--- config.mk ---
export PLATFORM = ihp-sg13g2
export DESIGN_NAME = nn_input_feeder
export DESIGN_NICKNAME = d
export VERILOG_FILES = /design/src/rtl/nn_input_feeder.sv
export SDC_FILE = /design/constraint.sdc
export NUM_CORES = 1
export LEC_CHECK = 0
export BUFFER_PORTS_ARGS = -buffer_cell sg13g2_buf_2
export CAP_MARGIN = 20
export CORE_MARGIN = 22
export CORE_UTILIZATION = 31
export CTS_BUF_LIST = sg13g2_buf_8
export DETAILED_ROUTE_END_ITERATION = 8
export GPL_TIMING_DRIVEN = 0
export PLACE_DENSITY = 0.59
export SLEW_MARGIN = 30
export SYNTH_ARGS = -nofsm -noshare
export SYNTH_HDL_FRONTEND = slang
export SYNTH_SLANG_ARGS = --single-unit
--- constraint.sdc ---
create_clock -name clk -period 1.1 [get_ports clk]
set_input_delay 0.055 -clock clk [delete_from_list [all_inputs] [get_ports clk]]
set_output_delay 0.055 -clock clk [all_outputs]
set_load 0.01 [all_outputs]
--- src/rtl/nn_input_feeder.sv ---
// nn_input_feeder
//   Purpose : host-side feeder for a sequential NN top. Holds one DEPTH-sample
//             input vector, serves the network's indexed fill reads, raises the
//             network request and captures the DEPTH parallel results.
//   Latency : fill reads and result readback are one cycle (registered).
//   Ports   : host_we/host_waddr/host_wdata - input buffer write port
//             start/busy/done/err/cycles     - run control and status
//             res_raddr/res_rdata            - registered result readback
//             fill/ack_fill/net_rd_*         - fill channel to the network
//             net_req/ack_network/net_result - run request and result capture
module nn_input_feeder #(
  parameter int DATA_W = 8,
  parameter int DEPTH  = 8,
  parameter int IDX_W  = 3,
  parameter int CNT_W  = 16
) (
  input  logic                    clk,
  input  logic                    rst,
  input  logic                    host_we,
  input  logic [IDX_W-1:0]        host_waddr,
  input  logic [DATA_W-1:0]       host_wdata,
  input  logic                    start,
  output logic                    busy,
  output logic                    done,
  output logic                    err,
  output logic [CNT_W-1:0]        cycles,
  input  logic [IDX_W-1:0]        res_raddr,
  output logic [DATA_W-1:0]       res_rdata,
  output logic                    fill,
  input  logic                    ack_fill,
  input  logic                    net_rd_strobe,
  input  logic [IDX_W-1:0]        net_rd_idx,
  output logic [DATA_W-1:0]       net_rd_data,
  output logic                    net_req,
  input  logic                    ack_network,
  input  logic [DEPTH*DATA_W-1:0] net_result
);

  typedef enum logic [1:0] {
    ST_IDLE = 2'd0,
    ST_FILL = 2'd1,
    ST_RUN  = 2'd2
  } state_t;

  localparam logic [CNT_W-1:0] CNT_MAX = {CNT_W{1'b1}};

  state_t            state_q, state_d;
  logic              fill_q, fill_d;
  logic              net_req_q, net_req_d;
  logic              busy_q, busy_d;
  logic              done_q, done_d;
  logic              err_q, err_d;
  logic [CNT_W-1:0]  cycles_q, cycles_d;
  logic [DATA_W-1:0] net_rd_data_q, net_rd_data_d;
  logic [DATA_W-1:0] res_rdata_q, res_rdata_d;
  logic [DATA_W-1:0] buf_q    [DEPTH];
  logic [DATA_W-1:0] buf_d    [DEPTH];
  logic [DATA_W-1:0] result_q [DEPTH];
  logic [DATA_W-1:0] result_d [DEPTH];

  logic start_ok;
  logic err_set;

  always_comb begin
    state_d       = state_q;
    fill_d        = fill_q;
    net_req_d     = net_req_q;
    busy_d        = busy_q;
    done_d        = 1'b0;
    cycles_d      = cycles_q;
    net_rd_data_d = net_rd_data_q;
    buf_d         = buf_q;
    result_d      = result_q;

    start_ok = (state_q == ST_IDLE) && start;

    // Any channel activity outside its own phase is a protocol violation.
    err_set = (net_rd_strobe && (state_q != ST_FILL)) ||
              (ack_fill      && (state_q != ST_FILL)) ||
              (ack_network   && (state_q != ST_RUN));

    // An accepted start clears the sticky flag, but a violation in the same
    // cycle still wins so it is never lost.
    err_d = (start_ok ? 1'b0 : err_q) | err_set;

    // Count every cycle spent busy; restarted from zero on an accepted start.
    if ((state_q != ST_IDLE) && (cycles_q != CNT_MAX)) begin
      cycles_d = cycles_q + CNT_W'(1);
    end

    case (state_q)
      ST_IDLE: begin
        if (start) begin
          state_d  = ST_FILL;
          fill_d   = 1'b1;
          busy_d   = 1'b1;
          cycles_d = '0;
        end
      end
      ST_FILL: begin
        if (net_rd_strobe) begin
          net_rd_data_d = buf_q[net_rd_idx];
        end
        if (ack_fill) begin
          state_d   = ST_RUN;
          fill_d    = 1'b0;
          net_req_d = 1'b1;
        end
      end
      ST_RUN: begin
        if (ack_network) begin
          for (int i = 0; i < DEPTH; i++) begin
            result_d[i] = net_result[DATA_W*i +: DATA_W];
          end
          state_d   = ST_IDLE;
          net_req_d = 1'b0;
          busy_d    = 1'b0;
          done_d    = 1'b1;
        end
      end
      default: begin
        state_d   = ST_IDLE;
        fill_d    = 1'b0;
        net_req_d = 1'b0;
        busy_d    = 1'b0;
      end
    endcase

    // The vector is frozen while the network is reading it.
    if (host_we && (state_q != ST_FILL)) begin
      buf_d[host_waddr] = host_wdata;
    end

    res_rdata_d = result_q[res_raddr];
  end

  always_ff @(posedge clk) begin
    if (rst) begin
      state_q       <= ST_IDLE;
      fill_q        <= 1'b0;
      net_req_q     <= 1'b0;
      busy_q        <= 1'b0;
      done_q        <= 1'b0;
      err_q         <= 1'b0;
      cycles_q      <= '0;
      net_rd_data_q <= '0;
      res_rdata_q   <= '0;
      for (int i = 0; i < DEPTH; i++) begin
        result_q[i] <= '0;
      end
    end else begin
      state_q       <= state_d;
      fill_q        <= fill_d;
      net_req_q     <= net_req_d;
      busy_q        <= busy_d;
      done_q        <= done_d;
      err_q         <= err_d;
      cycles_q      <= cycles_d;
      net_rd_data_q <= net_rd_data_d;
      res_rdata_q   <= res_rdata_d;
      result_q      <= result_d;
    end
  end

  // The input vector deliberately survives reset.
  always_ff @(posedge clk) begin
    buf_q <= buf_d;
  end

  assign fill        = fill_q;
  assign net_req     = net_req_q;
  assign busy        = busy_q;
  assign done        = done_q;
  assign err         = err_q;
  assign cycles      = cycles_q;
  assign net_rd_data = net_rd_data_q;
  assign res_rdata   = res_rdata_q;

endmodule

==> summary by stage, run 1 <==
STA
The worst setup skew after layout is 8.60 ps. The minimum clock period is 1130 ps. At the pin with the least slew margin, the transition time is 423 ps. The post-route setup TNS is -30.2 ps. The number of max-slew violations in the final report is 0. The final hold violation count is 0. Setup repair after global routing could not meet its margin everywhere.

The worst setup slack after layout is -25.7 ps. The worst hold slack is 52.3 ps. The max-fanout violation count is 1. The relative slew slack is 83.1%. The achievable frequency is 888 MHz. The period utilization is 102%. Setup violations remaining at the end of the flow were counted as 2.

Synth
Of all cell types, the one taking the most synthesized area is sg13g2_dfrbpq_1. Counting every instance in the synthesized netlist gives 709. The post-synthesis sequential element count is 167. The most frequent cell after synthesis is sg13g2_dfrbpq_1. For this run, the number of Yosys warnings is 1. The average cell area after synthesis is 20.2 µm². Sorting the synthesized cells by area gives the leading types as sg13g2_dfrbpq_1 57%, sg13g2_mux2_1 11%, sg13g2_nand2_1 7.4%. By count the netlist is led by 167 x sg13g2_dfrbpq_1, 147 x sg13g2_nand2_1, 84 x sg13g2_a21oi_1, 84 x sg13g2_mux2_1, 43 x sg13g2_nor2_1. The top-area cell type share of the netlist area is 57.1%. The most frequently used flop master after synthesis is sg13g2_dfrbpq_1. The cell area that synthesis handed to floorplanning was 14300 µm². The portion of the post-synthesis area used by sequential elements is 57.1%. The number of different library cells used by synthesis comes to 33.

Clock tree
The number of CTS-inserted buffers is 49. The clock drives 167 sinks. The number of buffers between clock root and the deepest sink is 3.

The H-tree generated during clock tree synthesis spans 5 levels. After clock tree synthesis, the clock-pin slew on the worst setup and hold paths is 30 ps. The CTS tree is built. The clock insertion delay at the later pin of the skew report is 310 ps. Clock tree synthesis selected as its root buffer the cell sg13g2_buf_8.

Outcome
The final reports fail on fanout limit, setup timing. The run finished, with violations left.

Setup path
The worst register-to-register path ends at cycles[11]$_SDFF_PP0_. The maximum fanout encountered on the critical timing path is 8. The worst setup path is captured at a flop. For the worst flop-to-flop path, the logic depth is 6. The worst register-to-register path begins at state_q[0]$_SDFFE_PP0P_. The setup check on the worst reg-to-reg path leaves a slack of -30 ps. The startpoint kind of the worst setup timing path is a flop.

The worst path required time is 1290 ps. The setup path with the least slack is of type flop to flop. For the worst setup path, the data arrival time is 1310 ps.

Placed design
The congestion estimate from routability-driven global placement came to 0.470. The number of buffers inserted by port buffering is 111. Detailed placement finished with a half-perimeter wire length of 24200 µm.

Drt
Once detail routing completed, the nets flagged for antenna violations numbered 0. The final layout contains routed wiring with a total length of 34000 µm. The number of vias per cell after detailed routing is 5.47. The routed wire length per instance is 29.1 µm. The final routed DRC violation total is 0.

In this run, the number of DRC markers left after iteration 0 of detailed routing was 286. The detailed-router iteration count before antenna repair is 4. For this block, the via count after detailed routing is 6404.

GRT
Global routing used 6.70% of the available tracks across all layers. Entering global routing, the biggest net connects 17 pins. The first global-routing pass estimated 50400 µm of wire. The number of antenna violations at the first check in global routing is 0. The via count of the first global-routing pass is 6940. Global routing finished with a remaining overflow of 0.

Flow run
The max-capacitance violation count is 0.

Die
The width of the die is 259 µm. The number of well taps is 0. After floorplanning, the core was divided into 56 placement rows. The initial utilization of the core area, before any placement, comes to 31.5%. The floorplan step defined a die boundary enclosing 67100 µm². Measured along the y axis, the die boundary spans 259 µm. The total area inside the core boundary comes to 45400 µm².

The top-level port count is 125.

Worst hold path
The tightest min-delay check is of the input pin to flop type. The endpoint with the worst hold slack is buf_q[22]$_DFFE_PP_. The hold path depth is 2. The startpoint of the tightest hold check path is host_wdata[6].

Finish
The fraction of final layout cells with drive strength greater than 1 is 32.1%. Measured on the finished design, the core utilization comes to 46.2%. From synthesis to final layout, the design area changed by 46.6%. The net count of the finished layout is 1254. The number of antenna diodes in the final layout is 0.

Power and ir drop
The standby leakage power is 1690 nW. The total power divided by cell area is 763 nW/µm². The maximum vdd drop is 17.6 mV.
-- report_power, final --
part	switching [W]	total (W)	internal, W
Clock	0.00193	0.00521	0.00328
Sequential	0.000219	0.00930	0.00908
Combinational	0.000596	0.00152	0.000925
Total	0.00274	0.0160	0.0133
-- metal layers --
metal | vias to the layer above | wire [µm] | track usage [%] | share of wire [%]
Metal2 | 2947 | 19000 | 17.1 | 56
Metal1 | 3367 | - | - | -
Metal5 | - | 7 | 0 | 0.021
Metal3 | 88 | 14400 | 10.4 | 42
Metal4 | 2 | 584 | 0.112 | 1.7
-- metrics by stage --
stage               setup WS (ps)  power, W  area (µm²)  std cells
CTS                         -14.2    0.0160       19800       1161
floorplan                    5.75    0.0101       15500        875
global placement             -263    0.0105       16500        986
global route                -83.3    0.0165       21000       1171
detailed placement           -627    0.0106       16800       1020
finish                      -25.7    0.0160       21000       1171
-- final cells by class --
class / instances / area (µm²)
plain buffers: 55 / 942
clock buffers: 49 / 1160
clock inverters: 7 / 38.1
fillers: 2588 / 24400
inverters: 10 / 54.4
multi-input cells: 472 / 6240
flip-flops and latches: 167 / 8190
tie cells: 167 / 1210
repair buffers: 244 / 3170
-- state kept, by name (all words and copies together), names as in the netlist --
name	count
buf_q	64
net_req	1
fill	1
err	1
cycles	16
net_rd_data	8
res_rdata	8
done	1
result_q	64
busy	1
state_q	2
-- critical path: stages (launching register included) --
cell and delay, ps:
sg13g2_dfrbpq_2 210, sg13g2_buf_8 90, sg13g2_o21ai_1 110, sg13g2_buf_8 110
sg13g2_or3_1 200, sg13g2_nor3_2 120, sg13g2_mux2_1 170
-- worst max-delay path by stage --
stage | from | end | depth (start not counted)
5_1_grt | state_q[1]$_SDFFE_PP0P_ | buf_q[57]$_DFFE_PP_ | 7
2_1_floorplan | cycles[3]$_SDFF_PP0_ | cycles[10]$_SDFF_PP0_ | 4
3_3_place_gp | state_q[0]$_SDFFE_PP0P_ | net_rd_data[3]$_SDFFE_PP0P_ | 6
3_5_place_dp | state_q[1]$_SDFFE_PP0P_ | result_q[25]$_SDFFE_PP0P_ | 10
4_1_cts | state_q[1]$_SDFFE_PP0P_ | buf_q[57]$_DFFE_PP_ | 7
6_report | state_q[0]$_SDFFE_PP0P_ | cycles[11]$_SDFF_PP0_ | 6
-- layout by cell type (no fill, tap or decap), types with 10 or more instances in the layout --
cell	n
sg13g2_a21oi_1	30
sg13g2_a21oi_2	54
sg13g2_tiehi	167
sg13g2_dfrbpq_1	161
sg13g2_inv_1	17
sg13g2_mux2_1	84
sg13g2_nand2_2	70
sg13g2_nand2_1	77
sg13g2_dlygate4sd3_1	67
sg13g2_buf_2	125
sg13g2_buf_8	68
sg13g2_buf_4	10
sg13g2_buf_16	19
sg13g2_mux4_1	24
sg13g2_buf_1	59
sg13g2_nand2b_1	10
sg13g2_a21o_1	10
sg13g2_nor2_1	39
-- logic make-up after synthesis --
family          count (synthesis)  synth area share (%)
simple gates                  258                  14.6
flops                         167                  57.1
compound gates                106                  7.03
mux                           108                  17.0
other cells                     1                0.0507
buf+inv                        69                  4.17
-- what timing repair did --
action / CTS / global route
hold endpoints to repair: 69 / 0
hold buffers: 67 / 0
setup endpoints to repair: 152 / 138
gates resized for setup: 93 / 169
setup buffers: 20 / 14
cloned: 0 / 0
pin swaps: 17 / 84
Note: power is estimated with default switching activity, not from simulation.
==> run 2, diff against run 1 <==
--- a/config.mk
+++ b/config.mk
@@ -9,10 +9,9 @@
 export CAP_MARGIN = 20
 export CORE_MARGIN = 22
 export CORE_UTILIZATION = 31
-export CTS_BUF_LIST = sg13g2_buf_8
 export DETAILED_ROUTE_END_ITERATION = 8
 export GPL_TIMING_DRIVEN = 0
-export PLACE_DENSITY = 0.59
+export PLACE_DENSITY = 0.57
 export SLEW_MARGIN = 30
 export SYNTH_ARGS = -nofsm -noshare
 export SYNTH_HDL_FRONTEND = slang
==> constraint.sdc (replaced) <==
create_clock -name clk -period 1.21 [get_ports clk]
set_input_delay 0.0605 -clock clk [delete_from_list [all_inputs] [get_ports clk]]
set_output_delay 0.0605 -clock clk [all_outputs]
set_load 0.01 [all_outputs]
==> summary by stage, run 2 (same netlist as run 1, synthesis figures left out) <==
STA
The worst setup skew after layout is 7.51 ps. The final hold violation count came to 0. The slew at the pin with the worst max-slew slack is 415 ps.

The worst pin sits at a relative slew slack of 83.4%. The final critical path takes up 94.9% of the cycle. The number of max-slew violations in the final report came to 0. Setup violations remaining at the end of the flow were counted as 0. For this run, the top clock speed supported by timing is 871 MHz. The worst hold slack is 41.8 ps. For the final routed database, the setup TNS stands at 0 ps. The minimum clock period is 1150 ps.

The max-fanout violation count was 1.

Setup path
The count of cell instances traversed by the critical path is 5. In this run the critical register-to-register path is launched from cycles[5]$_SDFF_PP0_. STA puts the critical path data required time at 1460 ps.

The worst setup path endpoint is cycles[10]$_SDFF_PP0_. The worst-case reg-to-reg path depth is 5. The endpoint of the worst-slack reg-to-reg timing path is cycles[10]$_SDFF_PP0_. The signal on the critical path passes through nand4_1 -> buf_2 -> or3_1 -> nor3_2 -> mux2_1.

The type of destination of the critical path is a flop. The data arrival time at the worst-slack endpoint is 1400 ps. The critical path in this run is classified as flop to flop. In this run the worst setup path begins at cycles[5]$_SDFF_PP0_.

The setup slack on the worst flop-to-flop path is 60 ps. STA classifies the critical path startpoint as a flop. Together, buffers and inverters on the worst path number 1. Among cell families on the critical path, the largest total delay comes from simple AND/OR/NAND/NOR gates.

The maximum fanout encountered on the critical timing path is 6. The stage delay of the slowest cell on the critical path is 240 ps. Among all stages on the critical path, the largest delay is contributed by sg13g2_dfrbpq_1.

Finish
Leaving out fill and tap cells, the most frequent cell in the layout is sg13g2_tiehi. The net total in the final layout is 1249. 0 antenna diodes ended up in the layout.

Cells with a size suffix above 1 make up 20.4% of the layout. After the flow finishes, the layout carries non-filler instances totaling 1166. Relative to the synthesized area, the layout overhead comes to 41.0%. The top cell types in the final layout, fill and taps aside, are 167 x sg13g2_tiehi, 165 x sg13g2_dfrbpq_1, 144 x sg13g2_nand2_1. The final cell area excluding filler cells is 20200 µm². The fill cell instance count of the final layout is 2655.

Flow run
Max-cap violations in this run came to 0.

GRT
Global routing consumed, over all layers together, 6.52% of the routing resources. The number of antenna violations at the first check in global routing is 0. The maximum number of pins on one net before global-route repair is 17. The via count of the first global-routing pass was 6829. The first-pass GRT wire length is 49000 µm. After global routing the overflow that remains totals 0.

Clock tree
The CTS tree is built. Clock tree synthesis inserted a total of 49 buffers. Clock tree synthesis selected as its root buffer the cell sg13g2_buf_8. The clock transition at the register clock pins on the worst setup and hold paths after CTS is 30 ps.

For the worst-skew pair, the clock arrives at the later sink with an insertion delay of 370 ps. The sink count of the clock tree is 167. The H-tree generated during clock tree synthesis spans 5 levels.

The clock passes through at most 3 buffers.

Drt
Wires add up to 32800 µm. After detailed routing, the average wire length per cell comes to 28.1 µm. After detailed routing, the number of remaining DRC violations is 0.

The number of vias per cell after detailed routing is 5.33. For this block, the via count after detailed routing is 6216. After the first detailed-routing iteration, the DRC count stood at 163. The detailed-router iteration count before antenna repair is 4. The post-route antenna net violation count is 0.

Power and ir drop
The maximum vdd drop is 16.8 mV. Power comes to 0.0156 W. Dividing total power by cell area gives a power density of 771 nW/µm².

The standby leakage power is 1720 nW.

Outcome
The flow ran to the end, but the final reports show violations. The checks that failed: fanout limit.

Placed design
Once placement finished, the instance area stood at 16800 µm². The HPWL after detailed placement is 24500 µm. Once placement completed, the tool counted placed cells totaling 1020. The count of buffers added on input and output ports is 111. Routability-driven placement finished with a final weighted congestion of 0.476.

Die
The total area inside the core boundary comes to 45400 µm². The number of placement rows is 56. 125 I/O pins were placed. The die is 259 µm wide. The flow inserted 0 tap cells. For this configuration, the core starts out at a cell density of 31.5%.

The vertical die dimension is 259 µm. The die covers 67100 µm².

Worst hold path
The tightest min-delay check is of the input pin to flop type.
==> run 2: cell types whose count changed in the layout (fill, tap and decap cells not counted), sizes merged <==
| cell | previous run | this run |
|---|---|---|
| buf | 281 | 265 |
| dlygate4sd3 | 67 | 78 |
==> run 2: final cells by class <==
type | count | area [µm²] | area share [%]
plain buffers | 57 | 611 | 3.03
inverters | 10 | 54.4 | 0.270
tie cells | 167 | 1210 | 6.00
flip-flops and latches | 167 | 8180 | 40.5
multi-input cells | 472 | 5660 | 28.0
clock buffers | 49 | 1500 | 7.45
repair buffers | 237 | 2930 | 14.5
clock inverters | 7 | 38.1 | 0.189
==> run 2: metal layers <==
layer / track usage [%] / vias up / wire (µm) / share of wire, %
Metal3: 10.3 / 63 / 14200 / 43
Metal2: 16.4 / 2803 / 18300 / 56
Metal5: 0 / - / 0 / 0
Metal4: 0 / 0 / 326 / 0.99
Metal1: - / 3350 / - / -
==> run 2: report_power, final <==
group | internal [W] | switching (W) | total (W)
clock | 0.00394 | 0.00187 | 0.00581
combinational | 0.000809 | 0.000495 | 0.00130
sequential | 0.00825 | 0.000197 | 0.00845
==> run 2: worst min-delay path by stage <==
| stage | start | end | slack (ps) | cells after the start |
|---|---|---|---|---|
| floorplan | net_result[56] | result_q[0]$_SDFFE_PP0P_ | 170 | 2 |
| global placement | net_result[42] | result_q[18]$_SDFFE_PP0P_ | 230 | 3 |
| detailed placement | net_result[42] | result_q[18]$_SDFFE_PP0P_ | 240 | 3 |
| CTS | net_rd_strobe | err$_SDFF_PP0_ | 10 | 5 |
| global route | rst | result_q[58]$_SDFFE_PP0P_ | 50 | 4 |
| finish | rst | result_q[58]$_SDFFE_PP0P_ | 40 | 4 |
==> run 2: stage by stage <==
| step | setup WS, ps | utilization [%] |
|---|---|---|
| after global routing | -7.25 | 44.5 |
| after global placement | -98.9 | 36.4 |
| final | 61.4 | 44.5 |
| after CTS | 0.507 | 44.2 |
| after floorplan | 116 | - |
| after detailed placement | -595 | 36.9 |
==> run 2: repair_timing <==
item	4_1_cts	5_1_grt
pin swaps	6	7
setup buffers	12	4
hold buffers	78	0
hold endpoints to repair	127	0
cloned	0	0
gates resized for setup	66	17
endpoints found under the setup margin	150	134
==> run 2: worst reg2reg max path: cells and delay by family (launching register included) <==
kind	cells	stage delay (ps)
buffers and inverters	1	150
flip-flops	1	240
multiplexers	1	180
AND/OR/NAND/NOR	3	480
==> run 3, diff against run 2 <==
--- a/config.mk
+++ b/config.mk
@@ -7,11 +7,13 @@
 export LEC_CHECK = 0
 export BUFFER_PORTS_ARGS = -buffer_cell sg13g2_buf_2
 export CAP_MARGIN = 20
+export CELL_PAD_IN_SITES_DETAIL_PLACEMENT = 1
+export CELL_PAD_IN_SITES_GLOBAL_PLACEMENT = 1
 export CORE_MARGIN = 22
 export CORE_UTILIZATION = 31
 export DETAILED_ROUTE_END_ITERATION = 8
 export GPL_TIMING_DRIVEN = 0
-export PLACE_DENSITY = 0.57
+export PLACE_DENSITY = 0.65
 export SLEW_MARGIN = 30
 export SYNTH_ARGS = -nofsm -noshare
 export SYNTH_HDL_FRONTEND = slang
==> summary by stage, run 3 (same netlist as run 1, synthesis figures left out) <==
Outcome
The run finished, with violations left. The checks that failed: fanout limit.

Drt
Dividing the detail-routed wire length by the instance count gives 30.0 µm. The total length of routed Metal4 wires is 468 µm. The detailed-route wire length is 35100 µm. The Metal3 routed wirelength is 14200 µm.

Detailed routing inserted a total of 6180 vias. The detailed-router iteration count before antenna repair is 4. After detailed routing, the number of remaining DRC violations is 0. The number of design-rule violations left by the first detailed-router iteration is 201. For this block, wires on Metal2 add up to 20400 µm. In the routed layout, each cell is associated on average with a via count of 5.29. Once detail routing completed, the nets flagged for antenna violations numbered 0.

STA
Headroom to the max-slew limit came out at 83.2%. The post-route setup TNS is 0 ps. The achievable frequency is 877 MHz. Setup violations remaining at the end of the flow were counted as 0. The final hold violation count came to 0. Setup repair after global routing could not meet its margin everywhere. The worst setup skew after layout is 8.38 ps. The number of max-slew violations in the final report is 0. The period utilization is 94.2%. The max-fanout violation count is 1. At the pin with the least slew margin, the transition time is 422 ps. The minimum clock period is 1140 ps.

Worst hold path
The min-delay analysis places its worst path in the category input pin to flop.

GRT
The via count of the first global-routing pass is 6889. The number of antenna violations at the first check in global routing is 0. The final global-route overflow total is 0. The first global-routing pass estimated 52500 µm of wire.

Global routing used 7.09% of the available tracks across all layers. Entering global routing, the biggest net connects 17 pins.

Finish
In the layout the commonest cells are 167 x sg13g2_tiehi, 165 x sg13g2_dfrbpq_1, 147 x sg13g2_nand2_1. In the final layout, the share of cells above drive strength 1 is 19.5%. The antenna diode count is 0.

For this run, the post-layout net count is 1251. Fill cells in the final layout number 2990. The relative area change from synthesis to final layout is 39.8%. Leaving out fill and tap cells, the most frequent cell in the layout is sg13g2_tiehi.

Placed design
Buffers placed on the I/O ports in this run total 111. The routability congestion estimate is 0.479. The HPWL after detailed placement is 25900 µm.

Setup path
For this design, the slowest cell found on the critical path is sg13g2_dfrbpq_1. The startpoint kind of the worst setup timing path is a flop. The data arrival time at the worst-slack endpoint is 1390 ps.

The worst register-to-register path has a setup slack of 70 ps. The type of destination of the critical path is a flop. The maximum fanout encountered on the critical timing path is 6. The stage delay of the slowest cell on the critical path is 230 ps. The critical path in this run is classified as flop to flop. The critical path goes through nand4_1 -> buf_2 -> or3_1 -> nor3_2 -> mux2_1. The worst path required time is 1460 ps.

Power and ir drop
In this run the static leakage power is 1630 nW. The switching power is 0.00260 W. After layout, the design draws a total of 0.0156 W. The maximum vdd drop is 44.3 mV.

The total power divided by cell area is 779 nW/µm². Of the total power, combinational logic draws 8.3%. Net switching is 16.7% of the power.

Per report_power, the clock group accounts for 37.5% of the total. Per report_power, the sequential group accounts for 54.2% of the total. The internal portion of the total power is 0.0130 W.

Die
The floorplan step defined a die boundary enclosing 67100 µm². The initial core utilization is 31.5%. The number of placement rows is 56. The design received a total of 0 well taps at floorplan.

The top-level port count is 125. The placeable core region is 45400 µm². The width of the die is 259 µm. The die is 259 µm tall.

Clock tree
The clock insertion delay at the later pin of the skew report is 370 ps. Counting the buffers created by CTS gives 49. The library cell used as clock root buffer is sg13g2_buf_8. The H-tree depth reported by CTS is 5.

The number of buffers between clock root and the deepest sink is 3. Clock-pin slew was measured on the worst setup and hold paths at 30 ps. TritonCTS built the clock tree.

The clock net in this run drives a total of 167 sinks.

Flow run
The max-capacitance violation count is 0.
==> run 3: through the flow <==
step                      worst slack (ps)  std cells  hold WS [ps]  util [%]  area (µm²)
after CTS                            -3.99       1166          8.48      43.9       19900
final                                 70.3       1168          40.3      44.1       20000
after global routing                 -30.3       1168          22.5      44.1       20000
after global placement                -151        986           234      36.4       16500
after detailed placement              -622       1020           236      36.9       16800
after floorplan                        116        875           166         -       15500
==> run 3: metal layers <==
metal | GRT usage (%) | vias to the layer above | share of wire [%]
Metal5 | 0 | - | 0
Metal4 | 0.0526 | 0 | 1.3
Metal3 | 10.2 | 36 | 40
Metal2 | 19.1 | 2791 | 58
Metal1 | - | 3353 | -
==> run 3: final timing paths <==
kind / end / from / depth (start not counted)
setup / recovery: cycles[11]$_SDFF_PP0_ / cycles[5]$_SDFF_PP0_ / 5
hold / removal: buf_q[25]$_DFFE_PP_ / host_waddr[1] / 4
setup reg to reg: cycles[11]$_SDFF_PP0_ / cycles[5]$_SDFF_PP0_ / 5
hold reg to reg: result_q[40]$_SDFFE_PP0P_ / result_q[40]$_SDFFE_PP0P_ / 2
==> run 3: layout make-up <==
class                   instances  area [µm²]  area share (%)
repair buffers                239        2860            14.3
clock inverters                 7        38.1           0.190
flip-flops and latches        167        8180            40.9
inverters                      10        54.4           0.272
tie cells                     167        1210            6.05
plain buffers                  57         552            2.76
multi-input cells             472        5610            28.0
clock buffers                  49        1500            7.51
==> run 3: power by group through the flow <==
stage	clock network, W	registers, W	logic (W)
2_1_floorplan	0	0.00845	0.000777
3_3_place_gp	0	0.00851	0.00104
3_5_place_dp	0	0.00852	0.00109
4_1_cts	0.00595	0.00846	0.00129
5_1_grt	0.00623	0.00850	0.00142
6_report	0.00585	0.00845	0.00129
==> run 3: critical path: cells and delay by family (launching register included) <==
kind                   cells  cell delay [ps]
muxes                      1              180
DFF                        1              230
and+or+nand+nor            3              460
buffers and inverters      1              150
==> run 3: repair_timing <==
| action | 4_1_cts | 5_1_grt |
|---|---|---|
| setup buffers | 14 | 4 |
| hold buffers | 78 | 0 |
| pin swaps | 3 | 9 |
| resized for setup | 53 | 13 |
| endpoints found under the setup margin | 150 | 94 |
| hold endpoints to repair | 126 | 0 |
